File: src/rtl/viterbi_traceback_multi.sv
// Traceback and output-decision unit for a hard-decision Viterbi decoder.
// Buffers one survivor vector per trellis step and traces back from the best state at frame end.
module viterbi_traceback_multi #(
    parameter int K        = 3,
    parameter int TB_DEPTH = 8,
    parameter int LW       = $clog2(TB_DEPTH + 1)
) (
    input  logic                  clk,
    input  logic                  rst,
    input  logic                  i_dec_valid,
    input  logic [(1<<(K-1))-1:0] i_dec,
    input  logic                  i_last,
    input  logic [K-2:0]          i_best_state,
    output logic                  o_ready,
    output logic                  o_valid,
    input  logic                  i_out_ready,
    output logic [TB_DEPTH-1:0]   o_data,
    output logic [LW-1:0]         o_len,
    output logic                  o_trunc,
    output logic                  o_busy
);
    localparam int SW = K - 1;
    localparam int NS = 1 << SW;
    localparam int CW = $clog2(TB_DEPTH);

    typedef enum logic [1:0] {FILL, TRACE, HOLD} state_t;

    state_t state, state_next;

    logic [CW-1:0]       step_cnt;
    logic [CW-1:0]       t_idx;
    logic [SW-1:0]       cur_state;
    logic [LW-1:0]       len;
    logic                trunc;
    logic [TB_DEPTH-1:0] shreg;
    logic [TB_DEPTH-1:0] shreg_upd;
    logic [NS-1:0]       mem [TB_DEPTH];
    logic                accept;
    logic                at_limit;
    logic                close_frame;

    assign o_ready     = (state == FILL);
    assign o_busy      = (state != FILL);
    assign accept      = i_dec_valid && o_ready;
    assign at_limit    = (step_cnt == CW'(TB_DEPTH - 1));
    assign close_frame = accept && (i_last || at_limit);

    always_ff @(posedge clk) begin
        if (rst) state <= FILL;
        else     state <= state_next;
    end

    always_comb begin
        state_next = state;
        case (state)
            FILL:    if (close_frame) state_next = TRACE;
            TRACE:   if (t_idx == '0) state_next = HOLD;
            HOLD:    if (i_out_ready) state_next = FILL;
            default: state_next = FILL;
        endcase
    end

    // The bit decided this cycle is merged in so the last step can load o_data directly.
    always_comb begin
        shreg_upd        = shreg;
        shreg_upd[t_idx] = cur_state[SW-1];
    end

    // Survivor memory has no reset; entries are always written before they are traced.
    always_ff @(posedge clk) begin
        if (accept) mem[step_cnt] <= i_dec;
    end

    always_ff @(posedge clk) begin
        if (rst) begin
            step_cnt  <= '0;
            t_idx     <= '0;
            cur_state <= '0;
            len       <= '0;
            trunc     <= 1'b0;
            shreg     <= '0;
            o_valid   <= 1'b0;
            o_data    <= '0;
            o_len     <= '0;
            o_trunc   <= 1'b0;
        end else begin
            case (state)
                FILL: begin
                    if (accept) step_cnt <= step_cnt + 1'b1;
                    if (close_frame) begin
                        cur_state <= i_best_state;
                        len       <= LW'(step_cnt) + 1'b1;
                        t_idx     <= step_cnt;
                        trunc     <= !i_last;
                        shreg     <= '0;
                    end
                end
                TRACE: begin
                    shreg     <= shreg_upd;
                    cur_state <= {cur_state[SW-2:0], mem[t_idx][cur_state]};
                    t_idx     <= t_idx - 1'b1;
                    if (t_idx == '0) begin
                        o_data  <= shreg_upd;
                        o_len   <= len;
                        o_trunc <= trunc;
                        o_valid <= 1'b1;
                    end
                end
                HOLD: begin
                    if (i_out_ready) begin
                        o_valid  <= 1'b0;
                        step_cnt <= '0;
                    end
                end
                default: ;
            endcase
        end
    end
endmodule

File: config.mk
export PLATFORM = asap7
export DESIGN_NAME = viterbi_traceback_multi
export DESIGN_NICKNAME = d
export VERILOG_FILES = /design/src/rtl/viterbi_traceback_multi.sv
export SDC_FILE = /design/constraint.sdc
export NUM_CORES = 1
export LEC_CHECK = 0
export ABC_CLOCK_PERIOD_IN_PS = 610
export BUFFER_PORTS_ARGS = -buffer_cell BUFx2_ASAP7_75t_R
export CAP_MARGIN = 30
export CORE_MARGIN = 1.5
export CORE_UTILIZATION = 45
export CORNER = WC
export CTS_CLUSTER_SIZE = 24
export DETAILED_ROUTE_END_ITERATION = 8
export GPL_TIMING_DRIVEN = 0
export PLACE_DENSITY = 0.6
export SETUP_SLACK_MARGIN = 2.0
export SLEW_MARGIN = 10
export SYNTH_ARGS = -nofsm -noshare
export SYNTH_HDL_FRONTEND = slang
export SYNTH_SLANG_ARGS = --single-unit
File: constraint.sdc
# times in ps, capacitances in fF
create_clock -name clk -period 610 [get_ports clk]
set_clock_uncertainty 10 [all_clocks]
set_input_delay 0 -clock clk [delete_from_list [all_inputs] [get_ports clk]]
set_output_delay 0 -clock clk [all_outputs]
set_load 3 [all_outputs]
==> out/metrics.yaml, run 1 <==
yosys:
  synth_most_common_cell: "DFFHQNx1"
  synth_cells: 398
  async_reset_ff_share_pct: 0
  syn_area_per_cell_um2: 0.125
  ys_seq_area_share_pct: 41.5
  synthesis.area_um2: 49.9
  ys_ff_latch: 71
  ys.flop_type: "DFFHQNx1"
  synth_top_cell_by_area: "DFFHQNx1"
  synthTopCellsByCount: "DFFHQNx1 (71), AO21x1 (48), NOR2x1 (44)"
  yosysUniqueCellTypes: 35
  syn-num-nets: 409
  yosysWarnings: 1
  synth.area.top_cells: "DFFHQNx1 (41%), AO21x1 (8.4%), NOR2x1 (7.7%)"
  yosysTopAreaCellShare_pct: 41.5
routing:
  first_pass_iters: 4
  m4_length_um: 47
  drc: 0
  wl_m2_um: 408
  post_drt_wl_per_cell_um: 1.76
  wirelength_um: 968
  drtAntennaViolNets: 0
  viasPerCell: 6.38
  vias: 3518
  wl_m3_um: 482
  drt_iter0_markers: 68
power:
  power_uw: 284
  swShare_pct: 27.4
  seq_power_share_pct: 50.4
  p_clk_share_pct: 25.8
  p_leak_nw: 743
  p_per_area_nw_per_um2: 4880
  intPower_uw: 206
  vdd_ir_drop_max_uv: 2110
  comb_power_share_pct: 23.9
  switching_power_uw: 77.9
sta:
  fmax_mhz: 2000
  tns_ps: 0
  finalHoldViolCount: 0
  period_needed_ps: 500
  worst_slew_pin_slew_ps: 127
  setup_violations: 0
  finalMaxSlewViolations: 0
  rsz0062_at_grt: "false"
  min_period_over_period_pct: 82.0
  slew_headroom_pct: 60.4
setup_path:
  crit_chain: "BUFx2 -> AND3x1 -> AND2x2 -> OA31x2 -> BUFx12f -> AND4x1 -> BUFx2 -> AO221x2 -> BUFx2"
  crit_fanout: 10
  cp-end-kind: "flop"
  critPathSlowestCell: "DFFHQNx1"
  reg2reg_depth: 9
  required_ps: 680
  critPathArrivalTime_ps: 570
  critPathMostFrequentCell: "BUFx2"
  critPathMaxStageDelay_ps: 102
  path_class: "flop to flop"
  cp-start-kind: "flop"
finish:
  finish.net_count: 481
  n_antenna_cell: 0
  n_fill_cell: 599
  layout-drive-gt1-share_pct: 38.7
  area_growth_pct: 16.8
cts:
  path_clk_slew_ps: 55
  postCtsSetupBuffers: 0
  cts_resized: 0
  insertion_delay_ps: 96
  clock-sinks: 71
  cts_max_level: 3
  cts_made_buffers: 9
  root_buffer: "BUFx2"
  clk_path_buf_depth: 2
  cts_tree: "done"
floorplan:
  die_w_um: 13.5
  core_area_um2: 107
  io_pins: 27
  die_h_um: 13.5
  start_util_pct: 46.4
  rows: 38
  die_area_um2: 183
flow_run:
  maxCapViolCount: 0
global_routing:
  grt_max_degree: 12
  grt_pass1_vias: 3234
  grt_pass1_wl_um: 1540
  overflow: 0
  grt_usage_pct: 6.67
min_path:
  whs_path_depth: 5
  min_path_type: "input pin to flop"
placed_design:
  io_buffer_count: 26
  gp_congestion: 0.557
  place_hpwl_um: 694
outcome:
  outcome: "finished clean"
[path summary, 6_finish.rpt]
check                                 start      endpoint  slack [ps]
worst max-delay path               state[1]  cur_state[0]         110
worst min-delay path            i_dec_valid     mem[7][1]          11
worst min register to register    mem[7][0]     mem[7][0]          87
worst max register to register     state[1]  cur_state[0]         110
[through the flow]
stage               area [µm²]  util, %  setup WS (ps)  hold WS (ps)  std cells
CTS                       58.2     54.1            115          2.29        550
finish                    58.3     54.2            110          11.4        551
detailed placement        54.0     50.2            160          39.1        500
floorplan                 49.9        -            177          2.72        398
global route              58.3     54.2           99.7         0.767        551
global placement          54.0     50.2            162          38.7        500
[per-layer routing]
metal  part of all wire, %  up-vias  GRT usage (%)
M7                       0        -              0
M6                       0        0              0
M5                     3.0        0           2.47
M3                      50      138           13.6
M2                      42     1884           14.8
M1                       -     1462              -
M4                     4.9       34           1.62
[repair_timing]
action | in CTS | in global routing
endpoints found under the setup margin | 0 | 0
hold endpoints to repair | 47 | 1
hold buffers | 34 | 1
[power groups by stage]
| stage | sequential (mW) | clock, mW | combinational [mW] |
|---|---|---|---|
| 2_1_floorplan | 0.147 | 0 | 0.0556 |
| 6_report | 0.143 | 0.0734 | 0.0678 |
| 4_1_cts | 0.143 | 0.0746 | 0.0678 |
| 3_3_place_gp | 0.148 | 0 | 0.0643 |
| 3_5_place_dp | 0.148 | 0 | 0.0646 |
| 5_1_grt | 0.144 | 0.0779 | 0.0714 |
[state kept, by name (all words and copies together) (netlist names), named ones only]
| name | flops |
|---|---|
| shreg | 7 |
| trunc | 1 |
| mem | 32 |
| step_cnt | 3 |
| len | 4 |
| o_trunc | 1 |
| cur_state | 2 |
| o_len | 4 |
| o_valid | 1 |
| state | 2 |
| t_idx | 3 |
| o_data | 8 |
[layout make-up]
| class | instances | area (µm²) | share of cell area, % |
|---|---|---|---|
| buffer | 40 | 3.31 | 5.68 |
| multi-input combinational | 246 | 24.0 | 41.2 |
| tap | 76 | 2.22 | 3.80 |
| inverter | 41 | 1.87 | 3.20 |
| clock buffer | 15 | 1.63 | 2.80 |
| clock inverter | 1 | 0.0729 | 0.125 |
| sequential | 71 | 20.7 | 35.5 |
| timing repair buffer | 61 | 4.45 | 7.63 |
[cell usage in the layout, fill, tap and decap left out, types with 4 or more instances in the layout]
master,Yosys,final
BUFx2,31,104
DFFHQNx1,71,71
AO21x1,48,48
NOR2x1,44,44
NAND2x1,42,42
INVx1,39,39
OA211x2,25,25
AND2x2,19,19
OR3x1,11,11
AND3x1,8,8
OA21x2,8,8
AND4x1,7,7
BUFx3,6,6
OAI22x1,5,5
AOI21x1,4,4
[critical path, delay by kind of cell (launching register included)]
family / cells / cell delay, ps
buffers and inverters: 4 / 149
AND/OR/NAND/NOR: 3 / 140
flip-flops: 1 / 102
AO/OA/AOI/OAI: 2 / 81
[kinds of logic (layout without fill, tap and decap cells)]
logic type | Yosys count | count (layout) | share of synthesized area (%)
buffers and inverters | 81 | 158 | 10.4
AO/OA/AOI/OAI | 103 | 103 | 22.1
flip-flops | 71 | 71 | 41.5
AND/OR/NAND/NOR | 142 | 142 | 25.7
XOR/XNOR | 1 | 1 | 0.321
Power figures use the tool's default switching activity.
==> inputs of run 2 (changes only) <==
Settings changed: ABC_AREA from default to 1, ABC_CLOCK_PERIOD_IN_PS 610 to 410, PLACE_DENSITY 0.6 to 0.63.
Clock period 610 ps to 410 ps, I/O delays scaled along.
==> out/metrics.yaml, run 2 <==
outcome:
  outcome: "finished clean"  # unchanged
yosys:
  yosysWarnings: 1  # unchanged
  synthTopCellsByCount: "DFFHQNx1 (71), AO21x1 (61), NOR2x1 (59)"  # was DFFHQNx1 (71), AO21x1 (48), NOR2x1 (44)
  ys_ff_latch: 71  # unchanged
  synth-compound-area-share_pct: 26.9  # was 22.1%
  synthAdderAreaFrac_pct: 0  # unchanged
  yosysUniqueCellTypes: 24  # was 35
  ys_seq_area_share_pct: 41.0  # was 41.5%
  synth_top_cell_by_area: "DFFHQNx1"  # unchanged
  synth_most_common_cell: "DFFHQNx1"  # unchanged
  synth-simple-area-share_pct: 22.9  # was 25.7%
  yosysTopAreaCellShare_pct: 41.0  # was 41.5%
  synth.area.top_cells: "DFFHQNx1 (41%), AO21x1 (11%), NOR2x1 (10%)"  # was DFFHQNx1 (41%), AO21x1 (8.4%), NOR2x1 (7.7%)
  synth_comb_area_leader: "compound AO/OA/AOI/OAI gates"  # was simple AND/OR/NAND/NOR gates
  synth_cells: 410  # was 398
  synth-xor-area-share_pct: 0.635  # was 0.321%
  async_reset_ff_share_pct: 0  # unchanged
  synthesis.area_um2: 50.5  # was 49.9 µm²
  syn_area_per_cell_um2: 0.123  # was 0.125 µm²
  ys.flop_type: "DFFHQNx1"  # unchanged
  syn-num-nets: 421  # was 409
routing:
  first_pass_iters: 3  # was 4
  topRoutingLayerUsed: "M5"  # unchanged
  drc: 0  # unchanged
  vias: 3552  # was 3518
  wl_m3_um: 453  # was 482 µm
  drtAntennaViolNets: 0  # unchanged
  wirelength_um: 964  # was 968 µm
  viasPerCell: 6.04  # was 6.38
  m4_length_um: 73  # was 47 µm
  drt_iter0_markers: 41  # was 68
  post_drt_wl_per_cell_um: 1.64  # was 1.76 µm
  wl_m2_um: 423  # was 408 µm
floorplan:
  die_w_um: 13.6  # was 13.5 µm
  die_area_um2: 185  # was 183 µm²
  die_h_um: 13.6  # was 13.5 µm
  io_pins: 27  # unchanged
  start_util_pct: 46.8  # was 46.4%
  core_area_um2: 108  # was 107 µm²
  rows: 38  # unchanged
finish:
  final_util_pct: 56.7  # was 54.2%
  finish.net_count: 519  # was 481
  layout.cells.non_filler: 588  # was 551
  layout-drive-gt1-share_pct: 38.9  # was 38.7%
  n_antenna_cell: 0  # unchanged
  top_register: "mem"  # unchanged
  largest_reg_flops: 32  # unchanged
  final_common_cell: "BUFx2"  # unchanged
  area_growth_pct: 21.3  # was 16.8%
  reg_top3: "mem x32, o_data x8, shreg x7"  # unchanged
  final_cell_mix: "BUFx2 (116), DFFHQNx1 (71), AO21x1 (61), NOR2x1 (59), INVx1 (36)"  # was BUFx2 (104), DFFHQNx1 (71), AO21x1 (48), NOR2x1 (44), NAND2x1 (42)
cts:
  path_clk_slew_ps: 57  # was 55 ps
  root_buffer: "BUFx2"  # unchanged
  cts_made_buffers: 9  # unchanged
  cts_max_level: 3  # unchanged
  clock-sinks: 71  # unchanged
  clk_path_buf_depth: 2  # unchanged
  cts_tree: "done"  # unchanged
  insertion_delay_ps: 99  # was 96 ps
power:
  p_leak_nw: 792  # was 743 nW
  p_per_area_nw_per_um2: 7670  # was 4880 nW/µm²
  power_uw: 470  # was 284 µW
  vdd_ir_drop_max_uv: 4750  # was 2110 µV
sta:
  worst_slew_pin_slew_ps: 141  # was 127 ps
  setup_violations: 0  # unchanged
  period_needed_ps: 395  # was 500 ps
  min_period_over_period_pct: 96.3  # was 82.0%
  fin_ws_ps: 15.0  # was 110 ps
  fmax_mhz: 2530  # was 2000 MHz
  finalHoldViolCount: 0  # unchanged
  finalMaxSlewViolations: 0  # unchanged
  rsz0062_at_grt: "false"  # unchanged
  slew_headroom_pct: 56.0  # was 60.4%
  tns_ps: 0  # unchanged
setup_path:
  crit_buf_inv: 2  # was 4
  cp-start-kind: "flop"  # unchanged
  required_ps: 479  # was 680 ps
  crit_fanout: 8  # was 10
  critPathArrivalTime_ps: 464  # was 570 ps
  r2r_start: "state[0]"  # was state[1]
  r2r-end: "mem[6][1]"  # was cur_state[0]
  path_class: "flop to flop"  # unchanged
  critPathSlowestCell: "DFFHQNx1"  # unchanged
  r2r_slack_ps: 15  # was 110 ps
  crit_chain: "AND2x6 -> NAND2x2 -> NOR2x1 -> AND3x1 -> BUFx2 -> NOR2x1 -> AO21x1 -> BUFx2"  # was BUFx2 -> AND3x1 -> AND2x2 -> OA31x2 -> BUFx12f -> AND4x1 -> BUFx2 -> AO221x2 -> BUFx2
  critPathMaxStageDelay_ps: 101  # was 102 ps
  crit_family: "simple AND/OR/NAND/NOR gates"  # was buffers and inverters
  cp-end-kind: "flop"  # unchanged
  reg2reg_depth: 8  # was 9
placed_design:
  place_hpwl_um: 663  # was 694 µm
  io_buffer_count: 26  # unchanged
  dp_cells: 512  # was 500
  dp_slack_ps: -56.5  # was 160 ps
  gp_congestion: 0.502  # was 0.557
min_path:
  whs_path_depth: 5  # unchanged
  min_path_type: "input pin to flop"  # unchanged
  hold_start: "i_dec[2]"  # was i_dec_valid
  holdPathEnd: "mem[0][2]"  # was mem[7][1]
global_routing:
  grt_usage_pct: 6.74  # was 6.67%
  overflow: 0  # unchanged
  grt_max_degree: 12  # unchanged
  grt_pass1_wl_um: 1590  # was 1540 µm
  grt_pass1_vias: 3327  # was 3234
flow_run:
  maxCapViolCount: 0  # unchanged
## run 2: how the worst max path moves through the flow
stage / from / endpoint / slack [ps] / depth (start not counted)
final: state[0] / mem[6][1] / 15 / 8
after global placement: state[1] / flop / -56 / 8
after floorplan: state[1] / flop / -26 / 8
after CTS: step_cnt[1] / flop / 4 / 9
after detailed placement: state[1] / t_idx[0] / -57 / 8
after global routing: state[0] / mem[2][3] / 1 / 8
## run 2: layout make-up
class,count,area (µm²)
clock buffers,15,1.85
flip-flops and latches,71,20.7
plain buffers,30,2.43
fillers,616,46.8
multi-input cells,264,25.5
inverters,44,2.06
well taps,76,2.22
repair buffers,88,6.47
## run 2: worst reg2reg max path: stages (launching register included)
cell and delay, ps:
DFFHQNx1 101, AND2x6 54, NAND2x2 28, NOR2x1 35
AND3x1 31, BUFx2 46, NOR2x1 21, AO21x1 25
BUFx2 26
## run 2: logic make-up after synthesis
group           Yosys count
flops                    71
simple gates            128
compound gates          134
xor+xnor                  2
buf+inv                  75
## run 2: power by group
part	leakage (nW)	switching, mW	internal (mW)
sequential	206	0.0162	0.200
clock	32.5	0.0549	0.0625
combinational	554	0.0690	0.0661
total	792	0.140	0.329
## run 2: repair_timing
action                                  CTS  global route
gates cloned                              0             1
resized for setup                         8             7
pin swaps                                 2             5
endpoints found under the setup margin   36            17
hold buffers                             37             2
setup buffers                            11            11
hold endpoints to repair                 50             2
## run 2: metal layers
metal	vias to the layer above	track usage [%]
M6	0	0
M4	17	3.11
M3	113	12.7
M1	1516	-
M7	-	0
M5	0	1.50
M2	1906	15.6
## run 2: through the flow
step / instance area, µm² / hold slack, ps
2_1_floorplan: 50.5 / 2.73
3_3_place_gp: 54.6 / 33.9
3_5_place_dp: 54.6 / 33.2
4_1_cts: 60.2 / 5.58
5_1_grt: 61.3 / 2.38
6_report: 61.3 / 10.8
==> inputs of run 3 (changes only) <==
Settings changed: ABC_AREA 1 to default.
==> out/metrics.yaml, run 3 (synthesis gave the netlist of run 1 again) <==
outcome:
  outcome: "finished, violations left"  # was finished clean
  violations: "setup timing"
sta:
  rsz0062_at_grt: "true"  # was false
  period_needed_ps: 421  # was 395 ps
  worst_slew_pin_slew_ps: 125  # was 141 ps
  setup_violations: 17  # was 0
  finalMaxSlewViolations: 0  # unchanged
  fmax_mhz: 2370  # was 2530 MHz
  holdWs_ps: 2.98  # was 10.8 ps
  slew_headroom_pct: 60.8  # was 56.0%
  fin_ws_ps: -11.4  # was 15.0 ps
  finalHoldViolCount: 0  # unchanged
  min_period_over_period_pct: 103  # was 96.3%
min_path:
  holdPathEnd: "trunc"  # was mem[0][2]
  hold_start: "rst"  # was i_dec[2]
  min_path_type: "input pin to flop"  # unchanged
  whs_path_depth: 6  # was 5
setup_path:
  cp-end-kind: "flop"  # unchanged
  crit_chain: "BUFx6f -> NAND2x2 -> INVx5 -> AND4x2 -> OA31x2 -> BUFx12f -> AND4x1 -> AO221x2"  # was AND2x6 -> NAND2x2 -> NOR2x1 -> AND3x1 -> BUFx2 -> NOR2x1 -> AO21x1 -> BUFx2
  reg2reg_depth: 8  # unchanged
  path_class: "flop to flop"  # unchanged
  r2r_start: "state[0]"  # unchanged
  crit_fanout: 6  # was 8
  critPathMaxStageDelay_ps: 89  # was 101 ps
  required_ps: 476  # was 479 ps
  r2r-end: "cur_state[0]"  # was mem[6][1]
  critPathSlowestCell: "DFFHQNx1"  # unchanged
  r2r_slack_ps: -11  # was 15 ps
  critPathArrivalTime_ps: 487  # was 464 ps
  cp-startpoint: "state[0]"  # unchanged
  cp-start-kind: "flop"  # unchanged
cts:
  path_clk_slew_ps: 51  # was 57 ps
  cts_max_level: 3  # unchanged
  cts_tree: "done"  # unchanged
  clock-sinks: 71  # unchanged
  insertion_delay_ps: 99  # about the same
  clk_path_buf_depth: 2  # unchanged
  root_buffer: "BUFx2"  # unchanged
  cts_made_buffers: 9  # unchanged
routing:
  m4_length_um: 55  # was 73 µm
  drc: 0  # unchanged
  drtAntennaViolNets: 0  # unchanged
  post_drt_wl_per_cell_um: 1.77  # was 1.64 µm
  viasPerCell: 6.44  # was 6.04
  wl_m3_um: 448  # was 453 µm
  first_pass_iters: 2  # was 3
  topRoutingLayerUsed: "M5"  # unchanged
  drt_iter0_markers: 108  # was 41
  wl_m2_um: 459  # was 423 µm
  vias: 3627  # was 3552
  wirelength_um: 998  # was 964 µm
power:
  switching_power_uw: 115  # was 140 µW
  seq_power_share_pct: 52.5  # was 46.1%
  comb_power_share_pct: 26.3  # was 28.9%
  p_per_area_nw_per_um2: 6790  # was 7670 nW/µm²
  vdd_ir_drop_max_uv: 2580  # was 4750 µV
  swShare_pct: 28.4  # was 29.9%
  p_clk_share_pct: 21.2  # was 25.0%
  power_uw: 406  # was 470 µW
  p_leak_nw: 790  # was 792 nW
  intPower_uw: 290  # was 329 µW
global_routing:
  grt_pass1_vias: 3473  # was 3327
  grt_pass1_wl_um: 1650  # was 1590 µm
  grt_usage_pct: 7.06  # was 6.74%
  overflow: 0  # unchanged
  grt_max_degree: 11  # was 12
finish:
  largest_reg_flops: 32  # unchanged
  regArea_um2: 20.7  # unchanged
  finish.net_count: 493  # was 519
  layout.cells.non_filler: 563  # was 588
  multiInputGateArea_um2: 24.2  # was 25.5 µm²
  fin_area_um2: 59.8  # was 61.3 µm²
  area_growth_pct: 19.9  # was 21.3%
  top_register: "mem"  # unchanged
  n_antenna_cell: 0  # unchanged
  final_cell_mix: "BUFx2 (102), DFFHQNx1 (71), AO21x1 (48), NOR2x1 (44), NAND2x1 (42)"  # was BUFx2 (116), DFFHQNx1 (71), AO21x1 (61), NOR2x1 (59), INVx1 (36)
  n_fill_cell: 587  # was 616
  layout-drive-gt1-share_pct: 40.9  # was 38.9%
  reg_top3: "mem x32, o_data x8, shreg x7"  # unchanged
  final_common_cell: "BUFx2"  # unchanged
floorplan:
  die_area_um2: 183  # was 185 µm²
  io_pins: 27  # unchanged
  die_h_um: 13.5  # was 13.6 µm
  core_area_um2: 107  # was 108 µm²
  start_util_pct: 46.4  # was 46.8%
  rows: 38  # unchanged
  die_w_um: 13.5  # was 13.6 µm
flow_run:
  maxCapViolCount: 0  # unchanged
placed_design:
  place_hpwl_um: 694  # was 663 µm
  placedInstanceArea_um2: 54.2  # was 54.6 µm²
  gp_congestion: 0.564  # was 0.502
  dp_cells: 500  # was 512
  io_buffer_count: 26  # unchanged
[run 3: cell count changes in the layout (fill, tap and decap cells not counted), moves of 5 or more]
cell	previous run	this run
BUFx2	116	102
AO21x1	61	48
OAI22x1	0	5
OR3x1	5	11
OA211x2	8	25
NOR2x1	59	44
INVx2	7	1
OA21x2	18	8
OAI21x1	13	1
BUFx6f	2	9
NAND2x1	26	42
AND4x1	0	7
AOI21x1	30	4
[run 3: power groups by stage]
stage	registers (mW)	logic, mW	clock network, mW
3_3_place_gp	0.220	0.0956	0
5_1_grt	0.215	0.113	0.0927
2_1_floorplan	0.218	0.0829	0
3_5_place_dp	0.220	0.0962	0
4_1_cts	0.213	0.106	0.0875
6_report	0.213	0.107	0.0862
[run 3: what timing repair did]
action	in CTS	in global routing
endpoints found under the setup margin	34	44
endpoints found under the hold margin	47	2
pin swaps	3	6
hold buffers	27	2
gates resized for setup	21	7
setup buffers	18	2
[run 3: critical path: cells and delay by family, from the launching register on]
family,cells,cell delay (ps)
and+or+nand+nor,3,118
buffers and inverters,3,80
DFF,1,89
AOI/OAI and AO/OA,2,98
[run 3: routing by layer]
metal	GRT usage [%]	vias to the layer above
M7	0	-
M6	0	0
M5	3.05	0
M4	1.25	32
M3	13.0	145
M2	17.3	1964
M1	-	1486
[run 3: cell type report]
type | count | area share, %
buffer | 38 | 6.17
clock buffer | 16 | 2.10
inverter | 41 | 3.17
multi-input combinational | 246 | 40.5
sequential | 71 | 34.6
tap | 76 | 3.71
timing repair buffer | 75 | 9.78
[run 3: worst max-delay path by stage]
stage / endpoint / slack [ps] / depth (start not counted)
after global routing: mem[5][3] / -19 / 7
after global placement: cur_state[0] / -24 / 6
after floorplan: cur_state[0] / -8 / 8
final: cur_state[0] / -11 / 8
after detailed placement: cur_state[1] / -22 / 7
after CTS: cur_state[0] / -9 / 8
[run 3: stage by stage]
step	setup TNS [ps]	utilization (%)	setup slack, ps
2_1_floorplan	-7.88	-	-7.78
3_3_place_gp	-301	50.4	-24.4
3_5_place_dp	-292	50.4	-22.3
4_1_cts	-61.4	55.5	-8.73
5_1_grt	-348	55.6	-18.9
6_report	-67.5	55.6	-11.4
